File: src/rtl/tone_detector.sv
// Receive-side tone detector: measures the period of a 1-bit square wave,
// locks on a stable tone, classifies it as one of eight notes C4..C5 and flags silence.
module tone_detector #(
  parameter int CNT_W      = 20,
  parameter int MIN_PERIOD = 1000,
  parameter int TIMEOUT    = 262143,
  parameter int TOL        = 1024,
  parameter int LOCK_CNT   = 4
) (
  input  logic             iCLK,
  input  logic             iRST_N,
  input  logic             iSOUND,
  output logic [CNT_W-1:0] oPERIOD,
  output logic             oVALID,
  output logic             oLOCK,
  output logic             oSILENT,
  output logic [2:0]       oNOTE,
  output logic             oNOTE_OK
);

  localparam int MW = $clog2(LOCK_CNT) + 1;

  localparam logic [CNT_W-1:0] MIN_P   = CNT_W'(MIN_PERIOD);
  localparam logic [CNT_W-1:0] TMO     = CNT_W'(TIMEOUT);
  localparam logic [CNT_W:0]   TOL_W   = (CNT_W+1)'(TOL);
  localparam logic [MW-1:0]    LOCK_AT = MW'(LOCK_CNT - 1);

  localparam logic [CNT_W-1:0] TH_C4  = CNT_W'(32'd180689);
  localparam logic [CNT_W-1:0] TH_D4  = CNT_W'(32'd160975);
  localparam logic [CNT_W-1:0] TH_E4  = CNT_W'(32'd147428);
  localparam logic [CNT_W-1:0] TH_F4  = CNT_W'(32'd135361);
  localparam logic [CNT_W-1:0] TH_G4  = CNT_W'(32'd120593);
  localparam logic [CNT_W-1:0] TH_A4  = CNT_W'(32'd107437);
  localparam logic [CNT_W-1:0] TH_B4  = CNT_W'(32'd98398);
  localparam logic [CNT_W-1:0] RNG_LO = CNT_W'(32'd92690);
  localparam logic [CNT_W-1:0] RNG_HI = CNT_W'(32'd196846);

  typedef enum logic [1:0] {
    ST_SILENT  = 2'd0,
    ST_ACQUIRE = 2'd1,
    ST_LOCKED  = 2'd2
  } state_e;

  function automatic logic [2:0] classify(input logic [CNT_W-1:0] p);
    logic [2:0] n;
    if      (p >= TH_C4) n = 3'd0;
    else if (p >= TH_D4) n = 3'd1;
    else if (p >= TH_E4) n = 3'd2;
    else if (p >= TH_F4) n = 3'd3;
    else if (p >= TH_G4) n = 3'd4;
    else if (p >= TH_A4) n = 3'd5;
    else if (p >= TH_B4) n = 3'd6;
    else                 n = 3'd7;
    return n;
  endfunction

  function automatic logic in_range(input logic [CNT_W-1:0] p);
    return (p >= RNG_LO) && (p <= RNG_HI);
  endfunction

  state_e           state_q, state_d;
  logic             sync1_q, sync2_q, sync3_q, edge_q;
  logic [CNT_W-1:0] cnt_q, cnt_d;
  logic [CNT_W-1:0] prev_q, prev_d;
  logic             prev_valid_q, prev_valid_d;
  logic [MW-1:0]    match_q, match_d;
  logic [CNT_W-1:0] period_q, period_d;
  logic             valid_q, valid_d;
  logic             lock_q, lock_d;
  logic             silent_q, silent_d;
  logic [2:0]       note_q, note_d;
  logic             range_q, range_d;
  logic             note_ok_q, note_ok_d;

  logic             accept_s, timeout_s, capture_s, match_s;
  logic [CNT_W:0]   cnt_ext_s, prev_ext_s, diff_s;
  logic [MW-1:0]    match_inc_s;

  // Input synchronizer and rising-edge detect register
  always_ff @(posedge iCLK or negedge iRST_N) begin
    if (!iRST_N) begin
      sync1_q <= 1'b0;
      sync2_q <= 1'b0;
      sync3_q <= 1'b0;
      edge_q  <= 1'b0;
    end else begin
      sync1_q <= iSOUND;
      sync2_q <= sync1_q;
      sync3_q <= sync2_q;
      edge_q  <= sync2_q & ~sync3_q;
    end
  end

  assign accept_s    = edge_q & ((state_q == ST_SILENT) | (cnt_q >= MIN_P));
  assign capture_s   = accept_s & (state_q != ST_SILENT);
  assign timeout_s   = (cnt_q == TMO);
  assign cnt_ext_s   = {1'b0, cnt_q};
  assign prev_ext_s  = {1'b0, prev_q};
  assign diff_s      = (cnt_ext_s >= prev_ext_s) ? (cnt_ext_s - prev_ext_s)
                                                 : (prev_ext_s - cnt_ext_s);
  assign match_s     = prev_valid_q & (diff_s <= TOL_W);
  assign match_inc_s = match_q + MW'(1);

  // Next-state, period capture, lock and classification logic
  always_comb begin
    state_d      = state_q;
    prev_d       = prev_q;
    prev_valid_d = prev_valid_q;
    match_d      = match_q;
    period_d     = period_q;
    valid_d      = 1'b0;
    lock_d       = lock_q;
    silent_d     = silent_q;
    note_d       = note_q;
    range_d      = range_q;

    if (accept_s) begin
      cnt_d = CNT_W'(1);
    end else if (timeout_s) begin
      cnt_d = TMO;
    end else begin
      cnt_d = cnt_q + CNT_W'(1);
    end

    // An edge on the timeout cycle takes priority over declaring silence
    if (accept_s) begin
      case (state_q)
        ST_SILENT: begin
          state_d      = ST_ACQUIRE;
          match_d      = {MW{1'b0}};
          prev_valid_d = 1'b0;
          silent_d     = 1'b0;
        end
        ST_ACQUIRE: begin
          if (match_s) begin
            match_d = match_inc_s;
            if (match_inc_s == LOCK_AT) begin
              state_d = ST_LOCKED;
              lock_d  = 1'b1;
            end else begin
              state_d = ST_ACQUIRE;
            end
          end else begin
            match_d = {MW{1'b0}};
          end
        end
        ST_LOCKED: begin
          if (match_s) begin
            state_d = ST_LOCKED;
          end else begin
            state_d = ST_ACQUIRE;
            match_d = {MW{1'b0}};
            lock_d  = 1'b0;
          end
        end
        default: begin
          state_d = ST_SILENT;
          lock_d  = 1'b0;
        end
      endcase

      if (capture_s) begin
        period_d     = cnt_q;
        valid_d      = 1'b1;
        prev_d       = cnt_q;
        prev_valid_d = 1'b1;
        range_d      = in_range(cnt_q);
        if (in_range(cnt_q)) begin
          note_d = classify(cnt_q);
        end else begin
          note_d = note_q;
        end
      end else begin
        period_d = period_q;
      end
    end else if (timeout_s) begin
      state_d      = ST_SILENT;
      silent_d     = 1'b1;
      lock_d       = 1'b0;
      match_d      = {MW{1'b0}};
      prev_valid_d = 1'b0;
    end else begin
      state_d = state_q;
    end

    note_ok_d = lock_d & range_d;
  end

  // State and output registers
  always_ff @(posedge iCLK or negedge iRST_N) begin
    if (!iRST_N) begin
      state_q      <= ST_SILENT;
      cnt_q        <= {CNT_W{1'b0}};
      prev_q       <= {CNT_W{1'b0}};
      prev_valid_q <= 1'b0;
      match_q      <= {MW{1'b0}};
      period_q     <= {CNT_W{1'b0}};
      valid_q      <= 1'b0;
      lock_q       <= 1'b0;
      silent_q     <= 1'b1;
      note_q       <= 3'd0;
      range_q      <= 1'b0;
      note_ok_q    <= 1'b0;
    end else begin
      state_q      <= state_d;
      cnt_q        <= cnt_d;
      prev_q       <= prev_d;
      prev_valid_q <= prev_valid_d;
      match_q      <= match_d;
      period_q     <= period_d;
      valid_q      <= valid_d;
      lock_q       <= lock_d;
      silent_q     <= silent_d;
      note_q       <= note_d;
      range_q      <= range_d;
      note_ok_q    <= note_ok_d;
    end
  end

  assign oPERIOD  = period_q;
  assign oVALID   = valid_q;
  assign oLOCK    = lock_q;
  assign oSILENT  = silent_q;
  assign oNOTE    = note_q;
  assign oNOTE_OK = note_ok_q;

endmodule

File: config.mk
export PLATFORM = asap7
export DESIGN_NAME = tone_detector
export DESIGN_NICKNAME = d
export VERILOG_FILES = /design/src/rtl/tone_detector.sv
export SDC_FILE = /design/constraint.sdc
export NUM_CORES = 1
export LEC_CHECK = 0
export ABC_CLOCK_PERIOD_IN_PS = 988
export BUFFER_PORTS_ARGS = -buffer_cell BUFx2_ASAP7_75t_R
export CAP_MARGIN = 5
export CORE_MARGIN = 1.5
export CORE_UTILIZATION = 59
export CORNER = BC
export DETAILED_ROUTE_END_ITERATION = 8
export GPL_ROUTABILITY_DRIVEN = 0
export GPL_TIMING_DRIVEN = 0
export PLACE_DENSITY = 0.79
export SYNTH_ARGS = -nofsm -noshare
export SYNTH_HDL_FRONTEND = slang
export SYNTH_SLANG_ARGS = --single-unit
File: constraint.sdc
# times in ps, capacitances in fF
create_clock -name iCLK -period 988 [get_ports iCLK]
set_input_delay 49.4 -clock iCLK [delete_from_list [all_inputs] [get_ports iCLK]]
set_output_delay 49.4 -clock iCLK [all_outputs]
set_load 1 [all_outputs]
==> results of run 1 <==
[stage by stage]
stage / instance area (sq um) / utilization
after floorplan: 87.2 / -
after global placement: 91.8 / 0.663
after detailed placement: 91.8 / 0.663
after CTS: 93.9 / 0.678
after global routing: 93.9 / 0.678
final: 93.9 / 0.678
[power by group through the flow]
stage | Sequential [uW] | Clock (uW) | Combinational (uW)
2_1_floorplan | 129 | 0 | 461
3_3_place_gp | 131 | 0 | 521
3_5_place_dp | 132 | 0 | 527
4_1_cts | 130 | 84.3 | 528
5_1_grt | 132 | 87.1 | 549
6_report | 130 | 84.1 | 531
[synth_stat cells (all sizes together) (4+ instances only)]
| library cell | count | area, sq um |
|---|---|---|
| AND2 | 59 | 5.16 |
| AND3 | 27 | 2.36 |
| AND4 | 18 | 1.84 |
| AND5 | 4 | 0.467 |
| AO21 | 67 | 5.90 |
| AO221 | 4 | 0.583 |
| AO32 | 7 | 0.816 |
| AOI21 | 10 | 1.17 |
| AOI211 | 4 | 0.700 |
| AOI22 | 4 | 0.583 |
| AOI221 | 5 | 1.02 |
| BUF | 38 | 2.87 |
| DFFASRHQN | 58 | 22.0 |
| INV | 67 | 2.93 |
| MAJ | 12 | 1.57 |
| NAND2 | 50 | 4.37 |
| NOR2 | 14 | 1.22 |
| OA21 | 70 | 7.14 |
| OA211 | 25 | 2.92 |
| OAI21 | 19 | 2.22 |
| OR2 | 16 | 1.40 |
| OR3 | 35 | 3.08 |
| OR4 | 9 | 0.919 |
| OR5 | 4 | 0.467 |
| XNOR2 | 44 | 7.06 |
| XOR2 | 7 | 1.12 |
[cell usage in the layout, fill, tap and decap left out, types with 7 or more instances in the layout]
cell type                instances
OA21x2_ASAP7_75t_R              70
INVx1_ASAP7_75t_R               67
BUFx2_ASAP7_75t_R               66
AO21x1_ASAP7_75t_R              64
AND2x2_ASAP7_75t_R              59
DFFASRHQNx1_ASAP7_75t_R         58
TIEHIx1_ASAP7_75t_R             58
NAND2x1_ASAP7_75t_R             50
XNOR2x2_ASAP7_75t_R             44
OR3x1_ASAP7_75t_R               34
AND3x1_ASAP7_75t_R              27
OA211x2_ASAP7_75t_R             25
OAI21x1_ASAP7_75t_R             19
AND4x1_ASAP7_75t_R              18
OR2x2_ASAP7_75t_R               16
NOR2x1_ASAP7_75t_R              14
MAJx2_ASAP7_75t_R               12
AOI21x1_ASAP7_75t_R             10
OR4x1_ASAP7_75t_R                9
BUFx4_ASAP7_75t_R                9
AO32x1_ASAP7_75t_R               7
XOR2x2_ASAP7_75t_R               7
[registers in the layout (all words and copies together) (netlist names)]
signal        count
cnt_q            20
oPERIOD          20
match_q           3
oNOTE             3
state_q           2
edge_q            1
oLOCK             1
oNOTE_OK          1
oSILENT           1
oVALID            1
prev_valid_q      1
range_q           1
sync1_q           1
sync2_q           1
sync3_q           1
[critical path, stage by stage, from the launching register on]
cell and delay (ps):
DFFASRHQNx1_ASAP7_75t_R 59, INVx1_ASAP7_75t_R 27, OA211x2_ASAP7_75t_R 38, AO32x1_ASAP7_75t_R 25, OA211x2_ASAP7_75t_R 23, AOI211x1_ASAP7_75t_R 35
OAI21x1_ASAP7_75t_R 16, BUFx3_ASAP7_75t_R 24, AO21x1_ASAP7_75t_R 21, XOR2x2_ASAP7_75t_R 24, AO21x1_ASAP7_75t_R 18, AND3x1_ASAP7_75t_R 36
AND4x1_ASAP7_75t_R 28, OA21x2_ASAP7_75t_R 18
[layout make-up]
class | instances | area (sq um)
flip-flops and latches | 58 | 22.0
fillers | 810 | 44.6
multi-input cells | 530 | 56.9
plain buffers | 38 | 2.87
clock inverters | 2 | 0.175
inverters | 67 | 2.93
repair buffers | 30 | 2.19
well taps | 86 | 2.51
tie cells | 58 | 2.54
clock buffers | 14 | 1.87
[path summary, 6_finish.rpt]
path / start / end / slack, ps / cells after the start
max in group asynchronous: iRST_N / oSILENT / 892 / 1
hold reg to reg: sync1_q / sync2_q / 31 / 1
hold / removal: iSOUND / sync1_q / 12 / 2
min in group asynchronous: iRST_N / cnt_q[3] / 36 / 1
setup / recovery: cnt_q[4] / oNOTE_OK / 573 / 13
setup reg to reg: cnt_q[4] / oNOTE_OK / 573 / 13
[timing repair]
item / 4_1_cts / 5_1_grt
endpoints found under the setup margin: 0 / 0
hold buffers: 1 / 0
endpoints found under the hold margin: 1 / 0
[cells by family (layout without fill, tap and decap cells)]
| logic type | count (synthesis) | count (layout) | synth area share |
|---|---|---|---|
| AO/OA/AOI/OAI | 227 | 227 | 0.296 |
| XOR/XNOR | 51 | 51 | 0.0966 |
| other | 1 | 58 | 0.000516 |
| adder cells (fa/ha/maj) | 12 | 12 | 0.0186 |
| AND/OR/NAND/NOR | 240 | 240 | 0.260 |
| buffers and inverters | 105 | 151 | 0.0685 |
| flip-flops | 58 | 58 | 0.260 |
[routing by layer]
layer | GRT usage | vias up | routed length (um)
M1 | - | 2576 | -
M2 | 0.246 | 3823 | 695
M3 | 0.214 | 518 | 969
M4 | 0.0218 | 41 | 234
M5 | 0.0189 | 0 | 35
M6 | 0 | 0 | 0
M7 | 0 | - | 0
==> qor.tcl, run 1 <==
set qor(avgRoutedWirePerCell_um) 2.19
set qor(yosysWarningCount) 1
set qor(floorplan.initialDensity) 0.611
set qor(final_nets) 795
set qor(drive_above_1_share) 0.412
set qor(grt_pass1_vias) 6157
set qor(synth.avg_cell_area_sq_um) 0.122
set qor(ys_dominant_reg_cell) {DFFASRHQNx1_ASAP7_75t_R}
set qor(gr-total-overflow) 0
set qor(fin_skew_ps) 3.79
set qor(die-area_sq_um) 224
set qor(placedCellCount) 866
set qor(power.density_nw_per_um2) 7940
set qor(critical_path.endpoint_type) {flop}
set qor(cp.arrival_ps) 449
set qor(switching_share) 0.425
set qor(total_power_uw) 746
set qor(final.period_utilization) 0.420
set qor(drc) 0
set qor(die_y_um) 15.0
set qor(cellInternalPower_uw) 428
set qor(worst_skew_pair.late_latency_ps) 48
set qor(tritoncts_clock_tree) {built}
set qor(share_comb_of_total_power) 0.712
set qor(finalSetupViolations) 0
set qor(leak_pwr_uw) 0.0598
set qor(power.ir.vdd_worst_uv) 2050
set qor(first_pass_iters) 4
set qor(cts_repair_resizes) 0
set qor(post_synth_num_cell_types) 39
set qor(io-pin-count) 30
set qor(register_bit_total_from_synthesis) 58
set qor(clkTransAtPathRegs_ps) 15
set qor(cts.path.max_buffers) 2
set qor(worst-endpoint-required_ps) 1022
set qor(max_cap_violations) 0
set qor(critical_path_peak_fanout) 10
set qor(h-tree-depth) 3
set qor(core_area_sq_um) 139
set qor(placement.io_buffers) 29
set qor(max_slew_margin) 0.355
set qor(netlist_instances) 694
set qor(drt.antenna.violating_nets) 0
set qor(fmax_mhz) 2410
set qor(finalMaxSlewViolations) 0
set qor(rsz0062_at_grt) {no}
set qor(switching_power_of_the_nets_uw) 317
set qor(synth_seq_area_share) 0.260
set qor(timing_hold_violations_final) 0
set qor(synthArstFlopShare) 1.00
set qor(timing.hold.ws_ps) 11.7
set qor(dp.final_hpwl_mm) 1.56
set qor(grt_start_max_net_pins) 59
set qor(post_cts.repair.setup_buffers) 0
set qor(hold_wc_path_type) {primary input to flop}
set qor(grt_util_all_layers) 0.104
set qor(antenna_cells_inserted) 0
set qor(timing.final.crit_period_ps) 415
set qor(tns_ps) 0
set qor(post_drt_via_cell_ratio) 7.88
set qor(cts_root_buffer) {BUFx4_ASAP7_75t_R}
set qor(die_w_um) 15.0
set qor(share_of_power_burned_in_the_clock_network) 0.113
set qor(cts_num_sinks) 58
set qor(site_rows) 43
set qor(syn2layout_area_growth_pct) 10.9
set qor(critPathKind) {flop to flop}
set qor(status) {completed}
set qor(routed_via_count) 6958
set qor(cts_inserted_buffers) 9
set qor(layout.cells.non_filler) 883
set qor(pre_cts_ws_ps) 585
set qor(post-route-worst-setup-slack_ps) 573
set qor(slew_at_the_pin_closest_to_its_max_slew_limit_ps) 206
set qor(initialDrtViolationCount) 227
set qor(synthesis.area_sq_um) 84.7
set qor(first_pass_grt_wire_length_mm) 3.05
set qor(seq_power_share) 0.175
set qor(routed_wirelength_mm) 1.93
set qor(startpoint_type) {flop}
(Power assumes the default switching activity.)
==> inputs of run 2 (changes only) <==
- ABC_CLOCK_PERIOD_IN_PS: 988 -> 430
- clock period: 988 -> 430 ps (I/O delays scaled with it)
==> qor.tcl, run 2 (same netlist as run 1, synthesis figures left out) <==
set qor(initialDrtViolationCount) 245
set qor(fmax_mhz) 2420
set qor(final.period_utilization) 0.959
set qor(top_signal_layer_used) {M5}
set qor(io-pin-count) 30
set qor(grt_util_all_layers) 0.104
set qor(drt.antenna.violating_nets) 0
set qor(timing_hold_violations_final) 0
set qor(fillers) 810
set qor(switching_share) 0.425
set qor(finalSetupViolations) 0
set qor(post-route-worst-setup-slack_ps) 17.4
set qor(drc) 0
set qor(m3WireLength_um) 973
set qor(avgRoutedWirePerCell_um) 2.20
set qor(syn2layout_area_growth_pct) 11.1
set qor(share_comb_of_total_power) 0.713
set qor(seq_power_share) 0.175
set qor(die-area_sq_um) 224
set qor(worst_skew_pair.late_latency_ps) 47
set qor(wl_m2_um) 687
set qor(hold_wc_path_type) {primary input to flop}
set qor(power.density_nw_per_um2) 18200
set qor(first_pass_grt_wire_length_mm) 3.06
set qor(post_cts.repair.setup_buffers) 0
set qor(core_area_sq_um) 139
set qor(first_pass_iters) 4
set qor(rsz0062_at_grt) {no}
set qor(startpoint_type) {flop}
set qor(cts_root_buffer) {BUFx4_ASAP7_75t_R}
set qor(h-tree-depth) 3
set qor(critical_path.endpoint_type) {flop}
set qor(cp.arrival_ps) 446
set qor(status) {completed}
set qor(grt_start_max_net_pins) 59
set qor(leak_pwr_uw) 0.0599
set qor(dp.final_hpwl_mm) 1.56
set qor(post_drt_via_cell_ratio) 7.97
set qor(grt_pass1_vias) 6173
set qor(max_cap_violations) 0
set qor(routed_wirelength_mm) 1.94
set qor(clkTransAtPathRegs_ps) 15
set qor(fin_skew_ps) 3.37
set qor(final_nets) 797
set qor(placement.io_buffers) 29
set qor(antenna_cells_inserted) 0
set qor(site_rows) 43
set qor(most_frequent_standard_cell_in_the_layout_excluding_fill_and_tap_cells) {OA21x2_ASAP7_75t_R}
set qor(multiInputGateArea_sq_um) 56.9
set qor(critical_path_peak_fanout) 10
set qor(max_slew_margin) 0.354
set qor(timing.final.crit_period_ps) 413
set qor(floorplan.initialDensity) 0.611
set qor(routed_via_count) 7052
set qor(die_w_um) 15.0
set qor(power.ir.vdd_worst_uv) 4720
set qor(cts_num_sinks) 58
set qor(drive_above_1_share) 0.413
set qor(layout_common_cells) {70 x OA21x2_ASAP7_75t_R, 68 x BUFx2_ASAP7_75t_R, 67 x INVx1_ASAP7_75t_R}
set qor(worst-endpoint-required_ps) 463
set qor(pre_cts_ws_ps) 26.9
set qor(finalMaxSlewViolations) 0
set qor(wl_m4_um) 247
set qor(share_of_power_burned_in_the_clock_network) 0.113
set qor(gr-total-overflow) 0
set qor(cellInternalPower_uw) 985
set qor(tritoncts_clock_tree) {built}
set qor(tns_ps) 0
set qor(switching_power_of_the_nets_uw) 729
set qor(slew_at_the_pin_closest_to_its_max_slew_limit_ps) 207
set qor(critPathKind) {flop to flop}
set qor(regArea_sq_um) 22.0
set qor(die_y_um) 15.0
set qor(cts_inserted_buffers) 9
set qor(cts.path.max_buffers) 2
[run 2: power groups by stage]
stage	Sequential [uW]	Clock, uW	Combinational (uW)
floorplan	296	0	1060
global placement	302	0	1200
detailed placement	304	0	1210
CTS	299	194	1210
global route	304	200	1260
finish	300	193	1220
[run 2: final timing paths]
check / startpoint / end / slack, ps / cells past startpoint
worst min-delay path: iSOUND / sync1_q / 8 / 4
min in group asynchronous: iRST_N / cnt_q[3] / 9 / 1
worst min register to register: sync1_q / sync2_q / 30 / 1
max in group asynchronous: iRST_N / oSILENT / 360 / 1
worst max register to register: cnt_q[4] / oNOTE_OK / 17 / 13
worst max-delay path: cnt_q[4] / oNOTE_OK / 17 / 13
[run 2: routing by layer]
metal	GRT usage	up-vias
M7	0	-
M6	0	0
M5	0.0189	0
M4	0.0219	42
M3	0.215	600
M2	0.246	3830
M1	-	2580
[run 2: critical path, stage by stage, from the launching register on]
cell and delay (ps):
DFFASRHQNx1_ASAP7_75t_R 59, INVx1_ASAP7_75t_R 27, OA211x2_ASAP7_75t_R 38, AO32x1_ASAP7_75t_R 25
OA211x2_ASAP7_75t_R 23, AOI211x1_ASAP7_75t_R 34, OAI21x1_ASAP7_75t_R 16, BUFx3_ASAP7_75t_R 25
AO21x1_ASAP7_75t_R 21, XOR2x2_ASAP7_75t_R 24, AO21x1_ASAP7_75t_R 18, AND3x1_ASAP7_75t_R 36
AND4x1_ASAP7_75t_R 28, OA21x2_ASAP7_75t_R 18
[run 2: area by class of cell]
type | instances | area share
tie cells | 58 | 0.0270
repair buffers | 32 | 0.0248
clock buffers | 14 | 0.0198
flip-flops and latches | 58 | 0.234
well taps | 86 | 0.0267
clock inverters | 2 | 0.00186
plain buffers | 38 | 0.0305
inverters | 67 | 0.0311
multi-input cells | 530 | 0.605
[run 2: repair_timing]
item | in CTS | in global routing
hold buffers | 3 | 0
hold endpoints to repair | 1 | 0
resized for setup | 0 | 0
[run 2: through the flow]
step | std cells | power (uW) | area [sq um] | hold WS, ps | utilization
2_1_floorplan | 751 | 1350 | 87.2 | -4.29 | -
3_3_place_gp | 866 | 1500 | 91.8 | 22.8 | 0.663
3_5_place_dp | 866 | 1510 | 91.8 | 22.7 | 0.663
4_1_cts | 885 | 1710 | 94.1 | 6.77 | 0.679
5_1_grt | 885 | 1770 | 94.1 | 7.29 | 0.679
6_report | 885 | 1710 | 94.1 | 8.19 | 0.679
==> inputs of run 3 (changes only) <==
- CTS_BUF_LIST: not set -> BUFx2_ASAP7_75t_R BUFx4_ASAP7_75t_R BUFx8_ASAP7_75t_R
==> qor.tcl, run 3 (same netlist as run 1, synthesis figures left out) <==
set qor(critPathKind) {flop to flop}
set qor(initialDrtViolationCount) 228
set qor(m3WireLength_um) 988
set qor(drive_above_1_share) 0.413
set qor(placement.io_buffers) 29
set qor(status) {completed}
set qor(die_y_um) 15.0
set qor(most_frequent_standard_cell_in_the_layout_excluding_fill_and_tap_cells) {OA21x2_ASAP7_75t_R}
set qor(power.ir.vdd_worst_uv) 4700
set qor(final_util) 0.675
set qor(timing.final.crit_period_ps) 412
set qor(final_nets) 797
set qor(die-area_sq_um) 224
set qor(max_slew_margin) 0.335
set qor(routed_via_count) 7001
set qor(wl_m2_um) 672
set qor(cts.path.max_buffers) 2
set qor(cp.arrival_ps) 446
set qor(syn2layout_area_growth_pct) 10.4
set qor(tritoncts_clock_tree) {built}
set qor(clkTransAtPathRegs_ps) 15
set qor(leak_pwr_uw) 0.0593
set qor(wl_m4_um) 248
set qor(drc) 0
set qor(grt_util_all_layers) 0.104
set qor(post_cts.repair.setup_buffers) 0
set qor(cts_num_sinks) 58
set qor(cts_root_buffer) {BUFx4_ASAP7_75t_R}
set qor(cts_repair_resizes) 0
set qor(gr-total-overflow) 0
set qor(critical_path_peak_fanout) 10
set qor(first_pass_iters) 4
set qor(finalMaxSlewViolations) 0
set qor(hold_wc_path_type) {primary input to async pin}
set qor(cts_inserted_buffers) 9
set qor(finalSetupViolations) 0
set qor(startpoint_type) {flop}
set qor(max_cap_violations) 0
set qor(worst_r2r_setup_slack_ps) 18
set qor(slew_at_the_pin_closest_to_its_max_slew_limit_ps) 213
set qor(layout_common_cells) {70 x OA21x2_ASAP7_75t_R, 68 x BUFx2_ASAP7_75t_R, 67 x INVx1_ASAP7_75t_R}
set qor(avgRoutedWirePerCell_um) 2.20
set qor(core_area_sq_um) 139
set qor(first_pass_grt_wire_length_mm) 3.06
set qor(die_w_um) 15.0
set qor(fin_skew_ps) 3.45
set qor(h-tree-depth) 3
set qor(antenna_cells_inserted) 0
set qor(post_drt_via_cell_ratio) 7.91
set qor(worst_skew_pair.late_latency_ps) 48
set qor(critical_path.endpoint_type) {flop}
set qor(worst-endpoint-required_ps) 464
set qor(grt_pass1_vias) 6186
set qor(power.density_nw_per_um2) 17800
set qor(grt_start_max_net_pins) 59
set qor(io-pin-count) 30
set qor(dp.final_hpwl_mm) 1.56
set qor(routed_wirelength_mm) 1.95
set qor(rsz0062_at_grt) {no}
set qor(final.period_utilization) 0.958
set qor(fmax_mhz) 2430
set qor(drt.antenna.violating_nets) 0
set qor(site_rows) 43
set qor(tns_ps) 0
set qor(floorplan.initialDensity) 0.611
set qor(timing_hold_violations_final) 0
-- run 3: what timing repair did --
item                                   in CTS  in global routing
setup endpoints to repair                   0                  0
hold buffers                                3                  0
endpoints found under the hold margin       1                  0
-- run 3: per-layer routing --
layer | global-route usage | vias up | share of wire
M7 | 0 | - | 0
M6 | 0 | 0 | 0
M5 | 0.0200 | 0 | 0.019
M4 | 0.0244 | 41 | 0.13
M3 | 0.215 | 551 | 0.51
M2 | 0.243 | 3829 | 0.35
M1 | - | 2580 | -
-- run 3: worst max-delay path, cell delays in order, from the launching register on --
cell and delay (ps):
DFFASRHQNx1_ASAP7_75t_R 59, INVx1_ASAP7_75t_R 27, OA211x2_ASAP7_75t_R 38, AO32x1_ASAP7_75t_R 25, OA211x2_ASAP7_75t_R 23, AOI211x1_ASAP7_75t_R 34, OAI21x1_ASAP7_75t_R 16, BUFx3_ASAP7_75t_R 25
AO21x1_ASAP7_75t_R 20, XOR2x2_ASAP7_75t_R 24, AO21x1_ASAP7_75t_R 18, AND3x1_ASAP7_75t_R 36, AND4x1_ASAP7_75t_R 28, OA21x2_ASAP7_75t_R 18
-- run 3: final timing paths --
check | to | from | depth (start not counted)
min | cnt_q[4] | iRST_N | 1
max | oNOTE_OK | cnt_q[4] | 13
min in group iCLK | sync1_q | iSOUND | 4
min reg2reg | sync2_q | sync1_q | 1
max reg2reg | oNOTE_OK | cnt_q[4] | 13
max in group asynchronous | oSILENT | iRST_N | 1
-- run 3: stage by stage --
stage | hold WS [ps] | std cells | total power, uW | worst slack [ps] | area, sq um
after floorplan | -4.29 | 751 | 1350 | 64.8 | 87.2
after CTS | 6.94 | 885 | 1660 | 22.6 | 93.6
final | 5.02 | 885 | 1670 | 18.1 | 93.6
after global placement | 22.8 | 866 | 1500 | 30.4 | 91.8
after detailed placement | 22.7 | 866 | 1510 | 26.9 | 91.8
after global routing | 6.71 | 885 | 1720 | 8.94 | 93.6
-- run 3: layout make-up --
| type | count | area (sq um) |
|---|---|---|
| multi-input cells | 530 | 56.9 |
| fillers | 822 | 45.0 |
| flip-flops and latches | 58 | 22.0 |
| inverters | 67 | 2.93 |
| plain buffers | 38 | 2.87 |
| tie cells | 58 | 2.54 |
| well taps | 86 | 2.51 |
| repair buffers | 32 | 2.33 |
| clock buffers | 11 | 1.17 |
| clock inverters | 5 | 0.350 |
-- run 3: power breakdown --
part           switching, uW  leakage, uW  internal (uW)
clock network           80.6      0.00111           68.2
logic                    584       0.0518            638
registers               65.2      0.00632            234
total                    729       0.0593            940
